## src/rtl/ws2812_tx_pkg.sv

```systemverilog
// Shared definitions for the WS2812 transmitter: nominal timing, FSM encoding and
// wire-order helper. Optional macro: WS2812_TX_GRB_EN selects GRB wire order.
package ws2812_tx_pkg;

  // Nominal line timing in nanoseconds; cycle counts are module parameters.
  localparam int T0H_NS  = 400;
  localparam int T1H_NS  = 800;
  localparam int TBIT_NS = 1240;
  localparam int RET_NS  = 52000;
  localparam int RET_MIN_NS = 50000;

  typedef enum logic [1:0] {
    IDLE = 2'd0,
    BIT  = 2'd1,
    RET  = 2'd2
  } tx_state_t;

  // Reorders a presented {R,G,B} word into the order it leaves on the wire.
  function automatic logic [23:0] wire_order(input logic [23:0] rgb);
`ifdef WS2812_TX_GRB_EN
    return {rgb[15:8], rgb[23:16], rgb[7:0]};
`else
    return rgb;
`endif
  endfunction

endpackage

```

## src/rtl/ws2812_tx_bit_timer.sv

```systemverilog
// Cycle counter shared by bit periods and the latch period, with the terminal
// compares and the high/low decision for the bit currently on the line.
module ws2812_bit_timer #(
  parameter int T0H_CYC  = 20,
  parameter int T1H_CYC  = 40,
  parameter int TBIT_CYC = 62,
  parameter int RET_CYC  = 2600
) (
  input  logic i_clk,
  input  logic i_rst_n,
  input  logic i_clear,
  input  logic i_bit_val,
  output logic o_first,
  output logic o_bit_end,
  output logic o_ret_end,
  output logic o_high
);

  localparam int CW = $clog2(RET_CYC + 1);
  localparam logic [CW-1:0] T0H_C     = CW'(T0H_CYC);
  localparam logic [CW-1:0] T1H_C     = CW'(T1H_CYC);
  localparam logic [CW-1:0] TBIT_LAST = CW'(TBIT_CYC - 1);
  localparam logic [CW-1:0] RET_LAST  = CW'(RET_CYC - 1);

  if (!(T0H_CYC < T1H_CYC && T1H_CYC < TBIT_CYC && RET_CYC >= TBIT_CYC)) begin : g_param_err
    $error("ws2812_bit_timer: need T0H_CYC < T1H_CYC < TBIT_CYC and RET_CYC >= TBIT_CYC");
  end

  logic [CW-1:0] cnt_reg;

  always_ff @(posedge i_clk or negedge i_rst_n) begin
    if (!i_rst_n) begin
      cnt_reg <= '0;
    end else if (i_clear) begin
      cnt_reg <= '0;
    end else begin
      cnt_reg <= cnt_reg + 1'b1;
    end
  end

  assign o_first   = (cnt_reg == '0);
  assign o_bit_end = (cnt_reg == TBIT_LAST);
  assign o_ret_end = (cnt_reg == RET_LAST);
  assign o_high    = (cnt_reg < (i_bit_val ? T1H_C : T0H_C));

endmodule

```

## src/rtl/ws2812_tx.sv

```systemverilog
// WS2812 serial transmitter: valid/ready word intake, MSB-first pulse-width line
// coding and frame latch period. Optional macro: WS2812_TX_GRB_EN (GRB wire order).
module ws2812_tx
  import ws2812_tx_pkg::*;
#(
  parameter int T0H_CYC  = 20,
  parameter int T1H_CYC  = 40,
  parameter int TBIT_CYC = 62,
  parameter int RET_CYC  = 2600
) (
  input  logic        i_clk,
  input  logic        i_rst_n,
  input  logic [23:0] i_data,
  input  logic        i_valid,
  input  logic        i_last,
  output logic        o_ready,
  output logic        o_serial,
  output logic        o_busy,
  output logic        o_underrun
);

  tx_state_t   state_reg, state_next;
  logic [23:0] shift_reg, shift_next;
  logic [4:0]  bit_cnt_reg, bit_cnt_next;
  logic        last_reg, last_next;
  logic        serial_reg, underrun_reg;

  logic timer_clear, accept;
  logic cnt_first, bit_end, ret_end, line_high;

  ws2812_bit_timer #(
    .T0H_CYC  (T0H_CYC),
    .T1H_CYC  (T1H_CYC),
    .TBIT_CYC (TBIT_CYC),
    .RET_CYC  (RET_CYC)
  ) u_timer (
    .i_clk     (i_clk),
    .i_rst_n   (i_rst_n),
    .i_clear   (timer_clear),
    .i_bit_val (shift_reg[23]),
    .o_first   (cnt_first),
    .o_bit_end (bit_end),
    .o_ret_end (ret_end),
    .o_high    (line_high)
  );

  always_comb begin
    state_next   = state_reg;
    shift_next   = shift_reg;
    bit_cnt_next = bit_cnt_reg;
    last_next    = last_reg;
    o_ready      = 1'b0;
    accept       = 1'b0;
    timer_clear  = 1'b0;
    case (state_reg)
      IDLE: begin
        o_ready     = 1'b1;
        timer_clear = 1'b1;
        if (i_valid) begin
          accept     = 1'b1;
          state_next = BIT;
        end
      end
      BIT: begin
        if (bit_end) begin
          timer_clear = 1'b1;
          if (bit_cnt_reg != 5'd0) begin
            shift_next   = {shift_reg[22:0], 1'b0};
            bit_cnt_next = bit_cnt_reg - 5'd1;
          end else if (last_reg) begin
            state_next = RET;
          end else begin
            // Single-cycle window to chain the next word without a gap.
            o_ready = 1'b1;
            if (i_valid) begin
              accept = 1'b1;
            end else begin
              state_next = RET;
            end
          end
        end
      end
      RET: begin
        if (ret_end) begin
          timer_clear = 1'b1;
          state_next  = IDLE;
        end
      end
      default: begin
        state_next = IDLE;
      end
    endcase
    if (accept) begin
      shift_next   = wire_order(i_data);
      bit_cnt_next = 5'd23;
      last_next    = i_last;
    end
  end

  always_ff @(posedge i_clk or negedge i_rst_n) begin
    if (!i_rst_n) begin
      state_reg    <= IDLE;
      shift_reg    <= '0;
      bit_cnt_reg  <= '0;
      last_reg     <= 1'b0;
      serial_reg   <= 1'b0;
      underrun_reg <= 1'b0;
    end else begin
      state_reg   <= state_next;
      shift_reg   <= shift_next;
      bit_cnt_reg <= bit_cnt_next;
      last_reg    <= last_next;
      serial_reg  <= (state_reg == BIT) && line_high;
      // Registered alongside the line so the pulse aligns with the first low RET cycle on the wire.
      underrun_reg <= (state_reg == RET) && cnt_first && !last_reg;
    end
  end

  assign o_serial   = serial_reg;
  assign o_underrun = underrun_reg;
  assign o_busy     = (state_reg != IDLE);

endmodule

```

## config.mk

```make
export PLATFORM = ihp-sg13g2
export DESIGN_NAME = ws2812_tx
export DESIGN_NICKNAME = d
export VERILOG_FILES = /design/src/rtl/ws2812_tx_pkg.sv /design/src/rtl/ws2812_tx_bit_timer.sv /design/src/rtl/ws2812_tx.sv
export SDC_FILE = /design/constraint.sdc
export NUM_CORES = 1
export LEC_CHECK = 0
export BUFFER_PORTS_ARGS = -buffer_cell sg13g2_buf_2
export CAP_MARGIN = 20
export CORE_MARGIN = 22
export CORE_UTILIZATION = 53
export DETAILED_ROUTE_END_ITERATION = 10
export HOLD_SLACK_MARGIN = 0.08
export PLACE_DENSITY = 0.79
export SLEW_MARGIN = 20
export SYNTH_ARGS = -nofsm -noshare
export SYNTH_HDL_FRONTEND = slang
export SYNTH_SLANG_ARGS = --single-unit
```

## constraint.sdc

```tcl
create_clock -name i_clk -period 1.76 [get_ports i_clk]
set_input_delay 0.264 -clock i_clk [delete_from_list [all_inputs] [get_ports i_clk]]
set_output_delay 0.264 -clock i_clk [all_outputs]
set_load 0.02 [all_outputs]
```

### Yosys cells after proc, flatten, opt, wreduce, memory -nomap -nowiden

Index checks and enable logic that the tools add are counted.

| word-level totals | value |
|---|---|
| bits in registers | 46 |
| memory bits (read-only) | 0 |
| RAM bits | 0 |
| bits in latches | 0 |
| output and inout bits | 4 |
| memories | 0 |

| operators by class | value |
|---|---|
| div/mod/pow operators | 0 |
| multipliers | 0 |
| magnitude comparators | 1 |
| shift-type cells | 0 |
| bitwise operators | 0 |
| reduce and logical (&&, ||, !) cells | 13 |
| muxes and demuxes | 29 |
| add/sub/neg operators | 2 |
| eq/ne operators | 9 |

Operators by type and width:

| cell | count |
|---|---|
| 2-to-1 mux 24 bit | 4 |
| 2-to-1 mux 5 bit | 4 |
| adder 12 x 1 -> 12 bit (second input constant) | 1 |
| equality test 12 bit (second input constant) | 1 |
| equality test 12 x 6 -> 1 bit (second input constant) | 1 |
| zero test 12 bit | 1 |
| less-than comparator 12 bit | 1 |
| 2-to-1 mux 12 bit | 1 |
| 2-to-1 mux 2 bit | 6 |
| 2-to-1 mux 1 bit | 9 |
| != test 2 bit (second input constant) | 4 |
| nonzero test 2 bit | 4 |
| 2-to-1 mux 6 bit | 1 |
| one-hot mux 2 bit (3 select lines) | 1 |
| AND reduction 5 bit | 1 |
| nonzero test 5 bit | 1 |
| subtractor 5 x 1 -> 5 bit (second input constant) | 1 |
| one-hot mux 1 bit (2 select lines) | 2 |
| logical AND 1 bit | 3 |
| != test 3 bit (second input constant) | 1 |
| one-hot mux 1 bit (3 select lines) | 1 |
| AND reduction 3 bit | 1 |
| equality test 2 x 1 -> 1 bit (second input constant) | 1 |
| equality test 2 bit (second input constant) | 1 |
| 2 further kinds | 2 |

### Longest topological paths before layout

Gate-level depths: netlist of the first run.

| logic depth | value |
|---|---|
| word-level depth | 7 |
| mapped depth | 7 |

### By module

From an unflattened synthesis of the first run, not the netlist that was laid out.

| second synthesis, totals | value |
|---|---|
| cells, all modules | 285 |
| area total of the unflattened synthesis | 4,477.8 sq um |

Modules (own cells, without submodules):

| module | cells each | sequential area each (sq um) | area each (sq um) | times used |
|---|---|---|---|---|
| ws2812_tx | 210 | 1,665.6 | 3,262.1 | 1 |
| ws2812_bit_timer | 75 | 587.9 | 1,215.6 | 1 |

### Worst setup path after synthesis of the first run

Ideal clock, no wire load.

| path | value |
|---|---|
| path kind | flip-flop to flip-flop |
| from | register u_timer.cnt_reg[4] |
| to | register shift_reg[14] |
| period minus slack after synthesis | 1,334 ps |
| library setup time | 122 ps |
| data arrival time | 1,213 ps |
| path slack | 426 ps |
| cell stages (with the launch flop) | 6 |
| data required time | 1,638 ps |
| path through | dfrbpq_1 > nand3_1 > or3_1 > nor3_2 > mux2_1 > mux2_1 |

| on the way | value |
|---|---|
| longest elaborated chain between the ends | 5 |
| elaborated cells between the ends (all ways) | 8 |
| those cells by class | 1 x eq/ne; 3 x mux; 4 x reduce/logical |

Ends and longest elaborated chain:

| element | RTL line | source |
|---|---|---|
| start: declaration | ws2812_tx_bit_timer.sv:29 | `logic [CW-1:0] cnt_reg;` |
| start signal: assignment | ws2812_tx_bit_timer.sv:37 | `cnt_reg <= cnt_reg + 1'b1;` |
| equality test 12 x 6 -> 1 bit (*) | ws2812_tx_bit_timer.sv:42 | `assign o_bit_end = (cnt_reg == TBIT_LAST);` |
| 2-to-1 mux 1 bit | ws2812_tx.sv:65 | `if (bit_end) begin` |
| one-hot mux 1 bit (2 select lines) | ws2812_tx.sv:55 | `case (state_reg)` |
| nonzero test 2 bit (no source line) | -- |  |
| AND reduction 3 bit (no source line) | -- |  |
| end signal: assignment | ws2812_tx.sv:110 | `shift_reg <= shift_next;` |
| end: declaration | ws2812_tx.sv:23 | `logic [23:0] shift_reg, shift_next;` |

Mark *: on every way between the ends. The rest lies on a longest branch, timed or not.
A chain may end at the register's enable or synchronous reset.

### Worst setup path in the final report of the first run

| path | value |
|---|---|
| from | register u_timer.cnt_reg[4] |
| to | register shift_reg[1] |

Same word-level chain as after synthesis.

==> flow_summary.yaml, run 1 <==
status:
  outcome: "finished clean"
critical_path:
  arrival_ps: 1740
  critPathKind: "flop to flop"
  start_kind: "flop"
  worstSetupEndpointType: "flop"
  cp.required_ps: 1870
  cp_max_fo: 8
logic_synthesis:
  syn_inst: 228
  synth_largest_area_cell: "dfrbpq_1"
  yosysMostFrequentCell: "dfrbpq_1"
  seq_area_frac_synth: 0.561
  synth_cell_types: 28
  synth_warnings: 1
  avgSynthCellArea_um2: 17.6
  synth_ff_type: "dfrbpq_1"
  yosys-top-cells-count: "dfrbpq_1 (46), nand2_1 (34), nand3_1 (30), a22oi_1 (23), nor2_1 (20)"
  syn_area_um2: 4020
  ys_ff_latch: 46
  synth_top_area_frac: 0.561
  synth_area_leaders: "dfrbpq_1 (56%), nand3_1 (6.8%), a22oi_1 (6.2%), nand2_1 (6.1%), nor2_1 (3.6%)"
  synth_fp_nets: 256
sta:
  hold_violations: 0
  drv_fanout: 0
  rsz0062_at_grt: "false"
  period_minus_slack_ps: 1630
  setup_viol: 0
  max_slew_margin: 0.848
  fmax_ghz: 0.613
  fin_crit_sh: 0.928
  tns_ps: 0
  fin_skew_ps: 3.63
  drv_slew: 0
  whs_ps: 211
  worst_slew_pin_slew_ps: 381
global_route:
  grt_usage: 0.0597
  antenna_found_initial: 0
  first_global_vias: 1868
  grt_max_degree: 9
  globalRouteOverflowTotal: 0
  grt_pass1_wl_mm: 11.7
floorplanning:
  nWellTaps: 0
  die_h_um: 131
  num_rows: 22
  io_pins: 32
  die_area_um2: 17200
  core-area_um2: 7220
  die_x_um: 131
  start_util: 0.556
final_layout:
  fin_util: 0.623
  area_growth_pct: 12.0
  seqCellArea_um2: 2250
  multi_input_area_um2: 1600
  final_area_um2: 4500
  insertedDiodeCount: 0
  largest_register_ffs: 24
  final.fill_count: 389
  layout.nets: 312
  drive_gt1_frac: 0.155
clock_tree:
  cts_tree: "done"
  cts_buffers: 9
  htree_levels: 3
  hold_buffers: 0
  root_buffer: "buf_4"
  ctsResizeCount: 0
  path_clk_slew_ps: 50
  postCtsSetupRepairBufs: 0
  clkLatencyLatePin_ps: 220
  clock_sinks: 46
  clk_path_buf_depth: 2
placed_design:
  place_area_um2: 4360
  hpwlAfterDp_mm: 5.59
  numPortBuffers: 31
  gp_congestion: 0.479
run:
  drv_cap: 0
detailed_routing:
  dr_total_vias: 1780
  wire_per_inst_um: 25.3
  post-route-drc-count: 0
  viasPerCell: 6.27
  drt_iter0_drc: 129
  first_pass_iters: 4
  wirelength_mm: 7.18
  antenna_left: 0
min_path:
  hp-class: "primary input to flop"
power:
  p_leak_nw: 189
  power_density_nw_per_um2: 421
  ir_drop_uv: 2900
## per-stage QoR
| stage | setup slack, ps | power, mW | cells |
|---|---|---|---|
| 6_report | 127 | 1.90 | 284 |
| 5_1_grt | 8.02 | 1.95 | 284 |
| 4_1_cts | 160 | 1.90 | 284 |
| 3_5_place_dp | 187 | 1.50 | 273 |
| 3_3_place_gp | 310 | 1.49 | 272 |
| 2_1_floorplan | 426 | 1.45 | 228 |
## cell families after synthesis
family / synth area share
multiplexers: 0.0135
buffers and inverters: 0.0420
AND/OR/NAND/NOR: 0.242
AO/OA/AOI/OAI: 0.0978
flip-flops: 0.561
XOR/XNOR: 0.0434
## metal layers
layer,wire (um),GRT usage,part of all wire,vias to the layer above
Metal1,-,-,-,953
Metal2,4000,0.163,0.56,797
Metal3,2980,0.0857,0.41,30
Metal4,199,0,0.028,0
Metal5,0,0,0,-
## path summary, 6_finish.rpt
check	end	from	cells past startpoint	slack (ps)
max	shift_reg[1]$_DFFE_PN0P_	u_timer.cnt_reg[4]$_DFF_PN0_	8	130
min	shift_reg[0]$_DFFE_PN0P_	i_data[0]	3	210
max reg2reg	shift_reg[1]$_DFFE_PN0P_	u_timer.cnt_reg[4]$_DFF_PN0_	8	130
min reg2reg	shift_reg[2]$_DFFE_PN0P_	shift_reg[2]$_DFFE_PN0P_	2	290
max in group asynchronous	u_timer.cnt_reg[4]$_DFF_PN0_	i_rst_n	3	1010
min in group asynchronous	bit_cnt_reg[1]$_DFFE_PN0P_	i_rst_n	1	280
## cell usage in the layout (no fill, tap or decap), types with 3 or more instances in the layout
master    synthesis  routed
a21oi_1           6       6
a22oi_1          23      23
and3_1            3       3
buf_1             4      25
buf_2             6      32
buf_4             0       9
dfrbpq_1         46      46
inv_1             7       9
mux2_1            3       3
nand2_1          34      34
nand3_1          30      30
nand3b_1          3       3
nor2_1           20      20
nor4_1            5       5
o21ai_1           7       7
or2_1             3       3
or3_1             3       3
xnor2_1           6       6
xor2_1            6       6
## where the power goes
part / internal (mW) / total [mW] / switching [mW]
sequential: 1.41 / 1.42 / 0.0108
clock: 0.191 / 0.415 / 0.223
combinational: 0.0280 / 0.0582 / 0.0301
## final cells by class
| cell class | instances | share of cell area |
|---|---|---|
| flip-flops and latches | 46 | 0.501 |
| multi-input cells | 163 | 0.355 |
| repair buffers | 57 | 0.105 |
| clock buffers | 9 | 0.0290 |
| inverters | 7 | 0.00846 |
| clock inverters | 2 | 0.00242 |
## worst max-delay path, stage by stage (launching register included)
cell and delay [ps]:
dfrbpq_1 250, nand3_1 140, buf_1 140, nor4_1 220
a21o_1 260, buf_2 150, buf_1 180, a22oi_1 120
nand2_1 50
Power figures use the tool's default switching activity.
==> run 2, diff against run 1 <==
Settings changed: CORE_UTILIZATION 53 to 45, PLACE_DENSITY 0.79 to 0.69.
==> flow_summary.yaml, run 2 (synthesized netlist as in run 1, its figures left out) <==
critical_path:
  r2r-start: "u_timer.cnt_reg[5]$_DFF_PN0_"
  start_kind: "flop"
  cp_cell_sequence: "nor4_2 > nand3_1 > nor2_1 > nand2_1 > o21ai_1 > buf_2"
  critPathKind: "flop to primary output"
  rr_endpoint: "shift_reg[12]$_DFFE_PN0P_"
  cp_max_fo: 4
  cpPeakStageDelay_ps: 220
  crit_path_top_delay_cell: "nor4_2"
  arrival_ps: 1300
  reg2regPathDepth: 8
  worstSetupEndpointType: "primary output"
  rrSetupSlack_ps: 300
  cp.required_ps: 1500
final_layout:
  layout.nets: 311
  area_growth_pct: 11.8
  final_common_cell: "dfrbpq_1"
  insertedDiodeCount: 0
  drive_gt1_frac: 0.155
  fin_util: 0.527
  most-common-layout-cells: "dfrbpq_1 (46), nand2_1 (34), buf_2 (32)"
  largest_register_ffs: 24
sta:
  tns_ps: 0
  max_slew_margin: 0.871
  period_minus_slack_ps: 1560
  fin_crit_sh: 0.888
  hold_violations: 0
  drv_fanout: 0
  fmax_ghz: 0.640
  fin_ws_ps: 198
  setup_viol: 0
  drv_slew: 0
  fin_skew_ps: 4.11
  worst_slew_pin_slew_ps: 323
  rsz0062_at_grt: "false"
global_route:
  antenna_found_initial: 0
  grt_usage: 0.0515
  grt_max_degree: 9
  first_global_vias: 1862
  globalRouteOverflowTotal: 0
  grt_pass1_wl_mm: 11.2
power:
  ir_drop_uv: 4270
  p_leak_nw: 274
  fin_total_pwr_mw: 1.89
  p_clk_frac: 0.218
  power_density_nw_per_um2: 421
  seqPwrFrac: 0.753
  intPower_mw: 1.63
  power_frac_comb: 0.030
  switching_power_mw: 0.259
  switching_share: 0.137
clock_tree:
  ctsResizeCount: 0
  root_buffer: "buf_4"
  clkLatencyLatePin_ps: 230
  htree_levels: 3
  cts_buffers: 9
  postCtsSetupRepairBufs: 0
  cts_tree: "done"
  hold_buffers: 0
  clock_sinks: 46
  path_clk_slew_ps: 50
  clk_path_buf_depth: 2
floorplanning:
  die_x_um: 139
  io_pins: 32
  nWellTaps: 0
  die_area_um2: 19200
  num_rows: 24
  die_h_um: 139
  start_util: 0.471
  core-area_um2: 8530
placed_design:
  gp_congestion: 0.481
  place_ws_ps: 324
  numPortBuffers: 31
  hpwlAfterDp_mm: 5.31
detailed_routing:
  viasPerCell: 6.17
  dr_total_vias: 1747
  first_pass_iters: 4
  antenna_left: 0
  wire_per_inst_um: 24.2
  post-route-drc-count: 0
  wirelength_mm: 6.86
  drt_iter0_drc: 137
run:
  drv_cap: 0
status:
  outcome: "finished clean"
min_path:
  whs_path_depth: 3
  worstHoldStart: "i_data[0]"
  min_delay_worst_endpoint: "shift_reg[0]$_DFFE_PN0P_"
  hp-class: "primary input to flop"
## run 2: final cells by class
| cell class | instances | area [um2] |
|---|---|---|
| fillers | 477 | 4040 |
| flip-flops and latches | 46 | 2250 |
| multi-input cells | 163 | 1600 |
| repair buffers | 56 | 464 |
| clock buffers | 9 | 131 |
| inverters | 7 | 38.1 |
| clock inverters | 2 | 10.9 |
## run 2: layer usage
metal / vias up / global-route usage / wire (um)
Metal5: - / 0 / 0
Metal4: 0 / 0 / 65
Metal3: 13 / 0.0747 / 2970
Metal2: 785 / 0.139 / 3830
Metal1: 949 / - / -
## run 2: worst max path at each step
stage,start,endpoint,slack (ps),depth (start not counted)
after floorplan,u_timer.cnt_reg[4]$_DFF_PN0_,shift_reg[14]$_DFFE_PN0P_,430,5
after global placement,bit_cnt_reg[0]$_DFFE_PN0P_,shift_reg[11]$_DFFE_PN0P_,340,7
after detailed placement,u_timer.cnt_reg[5]$_DFF_PN0_,shift_reg[9]$_DFFE_PN0P_,320,8
after CTS,u_timer.cnt_reg[0]$_DFF_PN0_,o_ready,190,6
after global routing,u_timer.cnt_reg[6]$_DFF_PN0_,o_ready,20,6
final,u_timer.cnt_reg[6]$_DFF_PN0_,o_ready,200,6
## run 2: worst max-delay path, delay by kind of cell, from the launching register on
kind / cells / cell delay (ps)
simple gates: 4 / 650
flops: 1 / 210
buf+inv: 1 / 120
compound gates: 1 / 100
## run 2: power by group through the flow
stage                     Clock [mW]  Sequential, mW  Combinational [mW]
after floorplan                    0            1.44              0.0163
after global placement             0            1.44              0.0550
after detailed placement           0            1.44              0.0567
after CTS                      0.422            1.42              0.0568
after global routing           0.458            1.42              0.0616
final                          0.412            1.42              0.0559
## run 2: through the flow
step	area, um2	instances	hold WS [ps]
floorplan	4020	228	267
detailed placement	4350	272	284
global placement	4350	272	282
finish	4490	283	208
CTS	4490	283	201
global route	4490	283	194
==> run 3, diff against run 2 <==
Settings changed: PLACE_DENSITY 0.69 to 0.67.
==> flow_summary.yaml, run 3 (synthesized netlist as in run 1, its figures left out) <==
detailed_routing:
  antenna_left: 0
  metal2Wirelength_mm: 3.84
  dr_total_vias: 1738
  metal4_length_um: 60
  dr_wl_metal3_mm: 2.95
  wire_per_inst_um: 24.0
  viasPerCell: 6.10
  wirelength_mm: 6.85
  post-route-drc-count: 0
  first_pass_iters: 4
  drt_iter0_drc: 104
clock_tree:
  cts_buffers: 9
  clk_path_buf_depth: 2
  clkLatencyLatePin_ps: 230
  root_buffer: "buf_4"
  clock_sinks: 46
  path_clk_slew_ps: 40
  htree_levels: 3
  cts_tree: "done"
run:
  drv_cap: 0
final_layout:
  area_growth_pct: 12.7
  final.fill_count: 513
  layout.nets: 313
  drive_gt1_frac: 0.175
  insertedDiodeCount: 0
  final_common_cell: "dfrbpq_1"
  largest_register_ffs: 24
  most-common-layout-cells: "dfrbpq_1 (45), buf_2 (35), nand2_1 (34)"
placed_design:
  hpwlAfterDp_mm: 5.22
  numPortBuffers: 31
  gp_congestion: 0.484
power:
  ir_drop_uv: 3210
  p_leak_nw: 264
  switching_share: 0.137
  p_clk_frac: 0.218
  seqPwrFrac: 0.752
  switching_power_mw: 0.260
  power_density_nw_per_um2: 418
  power_frac_comb: 0.030
  intPower_mw: 1.63
critical_path:
  start_kind: "flop"
  crit_family: "simple AND/OR/NAND/NOR gates"
  r2r-start: "u_timer.cnt_reg[6]$_DFF_PN0_"
  reg2regPathDepth: 8
  rr_endpoint: "shift_reg[8]$_DFFE_PN0P_"
  cp_max_fo: 6
  crit_path_top_delay_cell: "dfrbpq_1"
  cp.required_ps: 1500
  rrSetupSlack_ps: 320
  critical_path_buf_inv_count: 2
  cp_cell_sequence: "nand3_1 > buf_4 > or3_1 > nor2_1 > nand2_1 > o21ai_1 > buf_2"
  cpPeakStageDelay_ps: 250
  critPathKind: "flop to primary output"
  arrival_ps: 1380
  worstSetupEndpointType: "primary output"
floorplanning:
  die_area_um2: 19200
  nWellTaps: 0
  die_x_um: 139
  die_h_um: 139
  start_util: 0.471
  num_rows: 24
  core-area_um2: 8530
  io_pins: 32
global_route:
  grt_usage: 0.0506
  grt_max_degree: 9
  grt_pass1_wl_mm: 10.9
  globalRouteOverflowTotal: 0
  antenna_found_initial: 0
  first_global_vias: 1788
sta:
  period_minus_slack_ps: 1640
  max_slew_margin: 0.892
  fin_crit_sh: 0.931
  drv_slew: 0
  fmax_ghz: 0.610
  rsz0062_at_grt: "false"
  hold_violations: 0
  fin_skew_ps: 5.29
  tns_ps: 0
  worst_slew_pin_slew_ps: 271
  setup_viol: 0
  whs_ps: 215
  drv_fanout: 0
status:
  outcome: "finished clean"
min_path:
  whs_path_depth: 3
  min_delay_worst_endpoint: "shift_reg[0]$_DFFE_PN0P_"
  hp-class: "primary input to flop"
  worstHoldStart: "i_data[0]"
-- run 3: changes by cell type in the layout (fill, tap and decap cells not counted), sizes merged --
cell,before,now
buf,65,67
-- run 3: cell type report --
cell class                 instances  area, um2  share of cell area
sequential                        46       2260               0.498
timing repair buffer              58        499               0.110
clock inverter                     2       10.9             0.00240
multi-input combinational        163       1600               0.352
inverter                           7       38.1             0.00841
clock buffer                       9        131              0.0288
-- run 3: per-stage QoR --
step | power [mW] | std cells | instance area, um2 | utilization | setup slack (ps)
after floorplan | 1.45 | 228 | 4020 | - | 426
after global placement | 1.49 | 270 | 4350 | 0.510 | 319
after detailed placement | 1.50 | 270 | 4350 | 0.510 | 306
after CTS | 1.90 | 281 | 4490 | 0.526 | 51.5
after global routing | 1.94 | 285 | 4530 | 0.531 | 17.9
final | 1.89 | 285 | 4530 | 0.531 | 121
-- run 3: metal layers --
layer	global-route usage	vias up	part of all wire
Metal1	-	950	-
Metal5	0	-	0
Metal3	0.0769	16	0.43
Metal2	0.132	772	0.56
Metal4	0	0	0.0088
-- run 3: worst max-delay path by stage --
stage / from / end / cells past startpoint
2_1_floorplan: u_timer.cnt_reg[4]$_DFF_PN0_ / shift_reg[14]$_DFFE_PN0P_ / 5
4_1_cts: u_timer.cnt_reg[4]$_DFF_PN0_ / o_ready / 6
6_report: u_timer.cnt_reg[3]$_DFF_PN0_ / o_ready / 7
3_5_place_dp: u_timer.cnt_reg[4]$_DFF_PN0_ / shift_reg[21]$_DFFE_PN0P_ / 7
5_1_grt: u_timer.cnt_reg[3]$_DFF_PN0_ / o_ready / 7
3_3_place_gp: u_timer.cnt_reg[4]$_DFF_PN0_ / o_ready / 6
-- run 3: worst min-delay path: stages --
cell and delay, ps:
buf_2 60, inv_1 30, o21ai_1 60
-- run 3: what timing repair did --
item,CTS,global route
endpoints found under the setup margin,0,1
gates resized for setup,0,1
setup buffers,0,4
hold buffers,0,0
-- run 3: power by group through the flow --
stage / combinational (mW) / clock (mW) / sequential (mW)
finish: 0.0569 / 0.412 / 1.42
global route: 0.0629 / 0.456 / 1.42
CTS: 0.0579 / 0.421 / 1.42
global placement: 0.0567 / 0 / 1.44
floorplan: 0.0163 / 0 / 1.44
detailed placement: 0.0572 / 0 / 1.44
